--- config.mk ---
export PLATFORM = ihp-sg13g2
export DESIGN_NAME = seq_detect_param
export DESIGN_NICKNAME = d
export VERILOG_FILES = /design/src/rtl/seq_detect_pkg.sv /design/src/rtl/seq_detect_param_sat_counter.sv /design/src/rtl/seq_detect_param.sv
export SDC_FILE = /design/constraint.sdc
export NUM_CORES = 1
export LEC_CHECK = 0
export BUFFER_PORTS_ARGS = -buffer_cell sg13g2_buf_2
export CAP_MARGIN = 20
export CORE_AREA = 20 20 83 86
export DETAILED_ROUTE_END_ITERATION = 8
export DIE_AREA = 0 0 103 106
export PLACE_DENSITY_LB_ADDON = 0.1
export SYNTH_ARGS = -nofsm -noshare
export SYNTH_HDL_FRONTEND = slang
export SYNTH_SLANG_ARGS = --single-unit
export TNS_END_PERCENT = 5
--- constraint.sdc ---
create_clock -name clk -period 1.4 [get_ports clk]
set_clock_uncertainty 0.1 [all_clocks]
set_input_delay 0.21 -clock clk [delete_from_list [all_inputs] [get_ports clk]]
set_output_delay 0.21 -clock clk [all_outputs]
set_load 0.1 [all_outputs]
--- src/rtl/seq_detect_pkg.sv ---
// Shared constants and the detection-mode enum for the sequence detector.
package seq_detect_pkg;
   localparam int PAT_W_MIN = 2;
   localparam int PAT_W_MAX = 16;
   localparam int CNT_W_MAX = 16;

   typedef enum logic {
      MODE_NOOVL = 1'b0,
      MODE_OVL   = 1'b1
   } mode_e;
endpackage

--- src/rtl/seq_detect_param_sat_counter.sv ---
// Saturating up-counter with synchronous clear; clear beats increment.
module sat_counter #(
   parameter int W = 8
) (
   input  logic         clk,
   input  logic         reset,
   input  logic         inc,
   input  logic         clr,
   output logic [W-1:0] q
);
   // count up to all-ones and hold; clear or reset returns to zero
   always_ff @(posedge clk) begin
      if (!reset)                q <= '0;
      else if (clr)              q <= '0;
      else if (inc && (q != '1)) q <= q + 1'b1;
   end
endmodule

--- src/rtl/seq_detect_param.sv ---
// Serial pattern detector with loadable pattern, overlap control and a
// saturating match counter.
module seq_detect_param
   import seq_detect_pkg::*;
#(
   parameter int                PAT_W   = 4,
   parameter int                CNT_W   = 8,
   parameter logic [PAT_W-1:0]  RST_PAT = PAT_W'(4'b1011)
) (
   input  logic             clk,
   input  logic             reset,
   input  logic             inbits,
   input  logic             in_valid,
   input  logic [PAT_W-1:0] pattern,
   input  logic             pat_load,
   input  logic             overlap_en,
   input  logic             count_clr,
   output logic             detect,
   output logic [CNT_W-1:0] match_count,
   output logic             count_sat
);
   localparam int               FILL_W    = $clog2(PAT_W + 1);
   localparam logic [FILL_W-1:0] FILL_FULL = FILL_W'(PAT_W);

   if (PAT_W < PAT_W_MIN || PAT_W > PAT_W_MAX) begin : g_bad_pat_w
      $error("seq_detect_param: PAT_W out of range");
   end
   if (CNT_W < 1 || CNT_W > CNT_W_MAX) begin : g_bad_cnt_w
      $error("seq_detect_param: CNT_W out of range");
   end

   logic [PAT_W-1:0]  pat_q, pat_d;
   logic [PAT_W-1:0]  hist, hist_d, hist_sh;
   logic [FILL_W-1:0] fill, fill_d, fill_inc;
   logic              detect_d;
   logic              accept;
   logic              match;
   mode_e             mode;

   // next-state: a load discards the bit; a non-overlapping match restarts the fill
   always_comb begin
      mode     = mode_e'(overlap_en);
      accept   = in_valid & ~pat_load;
      hist_sh  = {hist[PAT_W-2:0], inbits};
      fill_inc = (fill == FILL_FULL) ? FILL_FULL : fill + 1'b1;
      match    = accept && (fill_inc == FILL_FULL) && (hist_sh == pat_q);
      pat_d    = pat_q;
      hist_d   = hist;
      fill_d   = fill;
      detect_d = 1'b0;
      if (pat_load) begin
         pat_d  = pattern;
         hist_d = '0;
         fill_d = '0;
      end else if (accept) begin
         hist_d   = hist_sh;
         fill_d   = (match && mode == MODE_NOOVL) ? '0 : fill_inc;
         detect_d = match;
      end
   end

   // state registers; reset overrides every other control
   always_ff @(posedge clk) begin
      if (!reset) begin
         pat_q  <= RST_PAT;
         hist   <= '0;
         fill   <= '0;
         detect <= 1'b0;
      end else begin
         pat_q  <= pat_d;
         hist   <= hist_d;
         fill   <= fill_d;
         detect <= detect_d;
      end
   end

   sat_counter #(.W(CNT_W)) u_cnt (
      .clk   (clk),
      .reset (reset),
      .inc   (match),
      .clr   (count_clr),
      .q     (match_count)
   );

   assign count_sat = &match_count;
endmodule
==> impl_metrics.ini, run 1 <==
[detailed_routing]
dr.pass1.iters = 4
wl_per_cell_um = 19.5
vias_per_cell = 5.39
drt-total-wl_um = 3310
route.metal3.wl_um = 1370
via_count = 916
drc = 0
antenna_left = 0
wl_metal4_um = 90
drt_iter0_drc = 89
wl_metal2_um = 1850

[setup_path]
cp_max_fo = 8
crit_slowest_cell = dfrbpq_2
rrSetupSlack_ns = 0.16
max_stage_delay_ns = 0.23
cp-end-kind = output pin
path_cells = nand4_1 > nor2_2 > buf_2
cp.arrival_ns = 0.98
start_kind = flip-flop
worstPathRequired_ns = 1.09
criticalPathCategory = flip-flop to output pin

[timing]
min_period_ns = 1.29
fmaxAchievable_ghz = 0.775
rsz0062_at_grt = false
hold_violations = 0
drv_slew = 0
finalSetupViolations = 0
final.setup.worst_slack_ns = 0.110
relSlewSlack_pct = 87.7
finalCritPeriodShare_pct = 92.2
drv_fanout = 0
worstMarginPinSlew_ns = 0.309

[placed_design]
place_inst = 162
placed_area_um2 = 2330
io_buffers = 20
gp_congestion = 0.491
pre_cts_slack_ns = 0.159
place_hpwl_um = 2640

[cells_and_area]
drive_gt1_share_pct = 21.2
fillers = 191
layout.cells.non_filler = 170
nNetsFinal = 180
antenna_cells = 0
fin_area_um2 = 2400
syn2layout_area_growth_pct = 21.0
post-route-util_pct = 63.5

[logic_synthesis]
yosysWarnings = 1
synth_comb_area_leader = simple AND/OR/NAND/NOR gates
synthSimpleGateAreaFrac_pct = 32.9
synth_area_per_cell_um2 = 16.4
synth_area_um2 = 1980
ys_ff_latch = 19
ys_types = 27
yosys.area_share.xor_xnor_pct = 4.40
ys_seq_area_share_pct = 47.0
synthCells = 121
muxShareOfSynthArea_pct = 7.33
synth_compound_area_share_pct = 5.86
synth_ff_type = dfrbpq_1

[floorplanning]
rows = 16
pin_count = 21
start_util_pct = 52.5
dieArea_um2 = 10900
fp.dieH_um = 106
floorplan.core_area_um2 = 3770
die_w_um = 103
tapCellCount = 0

[global_routing]
grt_first_pass_wirelength_um = 5450
antenna_found_initial = 0
grt_pass1_vias = 939
grt_max_degree = 9
grtUsageTotal_pct = 4.68
grt_overflow = 0

[cts]
holdBufCountCts = 0
clk_latency_ns = 0.19
postCtsSetupBuffers = 0
cts-root-buf = buf_2
cts_tree = done
cts_resized = 0
htreeDepth = 2
cts_buffers = 5
cts.path.max_buffers = 2
clock-sinks = 19
clkTransAtPathRegs_ns = 0.06

[power_and_ir_drop]
vdd_ir_drop_max_v = 0.00172
p_leak_nw = 98.0
power_density_nw_per_um2 = 419

[run]
maxCapViolCount = 0

[outcome]
status = finished clean

[hold_path]
hold_class = input pin to flip-flop
==> per-layer routing <==
metal,vias to the layer above,GRT usage [%],share of wire (%)
Metal5,-,0,0
Metal2,381,12.6,56
Metal4,0,0,2.7
Metal3,21,6.95,41
Metal1,514,-,-
==> cells in the mapped netlist (4+ instances only) <==
cell | number | share of area (%)
nand2b_1 | 11 | 5.0
nand4_1 | 5 | 2.7
nor2b_1 | 4 | 1.8
nand3_1 | 7 | 3.2
mux2_1 | 8 | 7.3
dfrbpq_1 | 19 | 47
nor2_1 | 9 | 3.3
and2_1 | 12 | 5.5
o21ai_1 | 4 | 1.8
nand2_1 | 7 | 2.6
xnor2_1 | 5 | 3.7
nor4_1 | 6 | 3.3
a21oi_1 | 6 | 2.7
==> worst paths after layout <==
| path | startpoint | to | cells past startpoint |
|---|---|---|---|
| hold / removal | inbits | hist[0] | 3 |
| hold reg to reg | u_cnt.q[7] | u_cnt.q[7] | 2 |
| setup reg to reg | fill[0] | u_cnt.q[2] | 4 |
| setup / recovery | u_cnt.q[2] | count_sat | 3 |
==> cells by family (layout without fill, tap and decap cells) <==
logic type	Yosys count	after routing
flip-flops	19	19
multiplexers	8	8
buffers and inverters	5	36
XOR/XNOR	6	6
AO/OA/AOI/OAI	12	12
other	1	19
AND/OR/NAND/NOR	70	70
==> area by class of cell <==
| class | instances | area [µm²] | area share (%) |
|---|---|---|---|
| timing repair buffer | 26 | 225 | 9.39 |
| multi-input combinational | 96 | 1010 | 42.2 |
| inverter | 2 | 10.9 | 0.455 |
| clock inverter | 1 | 5.44 | 0.227 |
| clock buffer | 7 | 59.9 | 2.50 |
| tie | 19 | 138 | 5.76 |
| sequential | 19 | 945 | 39.5 |
==> placed cells by master, fill, tap and decap left out, types with 6 or more instances in the layout <==
| cell type | netlist | layout |
|---|---|---|
| a21oi_1 | 6 | 6 |
| and2_1 | 12 | 12 |
| buf_1 | 1 | 8 |
| buf_2 | 1 | 25 |
| dfrbpq_1 | 19 | 11 |
| dfrbpq_2 | 0 | 8 |
| mux2_1 | 8 | 8 |
| nand2_1 | 7 | 7 |
| nand2b_1 | 11 | 11 |
| nand3_1 | 7 | 7 |
| nor2_1 | 9 | 9 |
| tiehi | 1 | 19 |
==> power by group <==
part | internal [mW] | total (mW) | switching (mW)
Clock | 0.0889 | 0.205 | 0.116
Sequential | 0.735 | 0.740 | 0.00521
Combinational | 0.0268 | 0.0589 | 0.0321
==> critical path, delay by kind of cell, from the launching register on <==
family                 cells  cell delay [ns]
flip-flops                 1             0.23
buffers and inverters      1             0.23
AND/OR/NAND/NOR            2             0.33
==> through the flow <==
stage	hold slack [ns]	setup TNS, ns	total power, mW
global placement	0.206	0	0.810
floorplan	0.191	-0.161	0.793
CTS	0.0857	0	1.02
finish	0.0957	0	1.00
global route	0.0725	0	1.05
detailed placement	0.212	0	0.811
==> sequential cells by signal, indices dropped and copies added, names as in the netlist <==
| signal | count |
|---|---|
| pat_q | 4 |
| hist | 3 |
| u_cnt.q | 8 |
| detect | 1 |
| fill | 3 |
No activity file was read; power rests on OpenSTA's default activity.
==> run 2: changes to the inputs <==
GPL_TIMING_DRIVEN = 0   (was default)
==> impl_metrics.ini, run 2 (synthesized netlist as in run 1, its figures left out) <==
[outcome]
status = finished clean

[run]
maxCapViolCount = 0

[detailed_routing]
wl_per_cell_um = 20.7
dr.pass1.iters = 4
drt_iter0_drc = 79
drc = 0
vias_per_cell = 5.74
via_count = 987
antenna_left = 0
drt-total-wl_um = 3570

[power_and_ir_drop]
vdd_ir_drop_max_v = 0.00376
power_density_nw_per_um2 = 418
power_mw = 1.01
p_leak_nw = 96.6

[global_routing]
grt_overflow = 0
grtUsageTotal_pct = 5.00
grt_first_pass_wirelength_um = 5850
grt_max_degree = 9
grt_pass1_vias = 1005
antenna_found_initial = 0

[cts]
htreeDepth = 2
cts_tree = done
clkTransAtPathRegs_ns = 0.07
clock-sinks = 19
cts_buffers = 5
cts-root-buf = buf_2
clk_latency_ns = 0.19
cts.path.max_buffers = 2
holdBufCountCts = 0

[timing]
finalCritPeriodShare_pct = 95.0
drv_fanout = 0
fmaxAchievable_ghz = 0.752
finalSetupTns_ns = 0
worstMarginPinSlew_ns = 0.318
relSlewSlack_pct = 87.3
min_period_ns = 1.33
finalSetupViolations = 0
drv_slew = 0
rsz0062_at_grt = false
hold_violations = 0

[floorplanning]
start_util_pct = 52.5
die_w_um = 103
floorplan.core_area_um2 = 3770
rows = 16
tapCellCount = 0
fp.dieH_um = 106
dieArea_um2 = 10900
pin_count = 21

[cells_and_area]
largest_register = u_cnt.q
fillers = 195
multi_input_comb_area_um2 = 1010
fin_area_um2 = 2420
reg_top3 = u_cnt.q x8, pat_q x4
largest_reg_flops = 8
antenna_cells = 0
nNetsFinal = 182
final_common_cell = buf_2
layout.cells.non_filler = 172
layout_common_cells = buf_2, tiehi, and2_1
drive_gt1_share_pct = 21.5
seq_area_um2 = 945
syn2layout_area_growth_pct = 22.4

[placed_design]
place_hpwl_um = 2610
place_inst = 161
gp_congestion = 0.492
io_buffers = 19
placed_area_um2 = 2330

[setup_path]
critPathBufInv = 2
worstPathRequired_ns = 1.09
path_cells = buf_1 > nand4_1 > nor2_2 > buf_4
criticalPathCategory = flip-flop to output pin
cp_max_fo = 8
cp_top_family = buffers and inverters
cp.arrival_ns = 1.02
cp-end-kind = output pin
max_stage_delay_ns = 0.20
start_kind = flip-flop
crit_slowest_cell = dfrbpq_2

[hold_path]
hold_class = input pin to flip-flop
==> run 2: cell types whose count changed in the layout (fill, tap and decap cells not counted), sizes merged <==
cell,previous run,this run
buf,33,35
==> run 2: through the flow <==
stage,worst slack [ns],hold WS (ns),utilization (%)
6_report,0.0703,0.0951,64.2
5_1_grt,0.00996,0.0887,64.2
4_1_cts,0.0174,0.0874,63.8
3_5_place_dp,0.118,0.211,61.7
3_3_place_gp,0.173,0.205,61.2
2_1_floorplan,-0.155,0.191,-
==> run 2: final cells by class <==
class | count | share of cell area, %
clock buffer | 7 | 2.47
clock inverter | 1 | 0.225
sequential | 19 | 39.0
inverter | 2 | 0.449
multi-input combinational | 96 | 41.7
buffer | 3 | 1.27
timing repair buffer | 25 | 9.14
tie | 19 | 5.69
==> run 2: worst paths after layout <==
path                    from         end  slack, ns  cells after the start
hold / removal        inbits     hist[0]        0.1                      3
hold reg to reg      hist[0]     hist[1]       0.23                      2
setup reg to reg  u_cnt.q[0]  u_cnt.q[3]       0.12                      7
setup / recovery  u_cnt.q[0]   count_sat       0.07                      4
==> run 2: worst min-delay path, delay by kind of cell <==
kind	cells	cell delay (ns)
and+or+nand+nor	1	0.03
buffers and inverters	1	0.07
AOI/OAI and AO/OA	1	0.05
==> run 2: report_power, final <==
group          total (mW)  internal, mW  switching, mW
registers           0.739         0.734        0.00507
clock network       0.211        0.0892          0.122
logic              0.0622        0.0281         0.0341
total                1.01         0.852          0.161
==> run 2: layer usage <==
metal / wire [µm] / vias to the layer above / GRT usage, %
Metal5: 0 / - / 0
Metal2: 1950 / 425 / 13.9
Metal1: - / 519 / -
Metal3: 1430 / 43 / 7.14
Metal4: 189 / 0 / 0
==> run 2: timing repair <==
action	CTS	global route
cloned	0	0
pin swaps	2	1
gates resized for setup	0	1
endpoints found under the hold margin	0	0
setup buffers	2	1
setup endpoints to repair	1	1
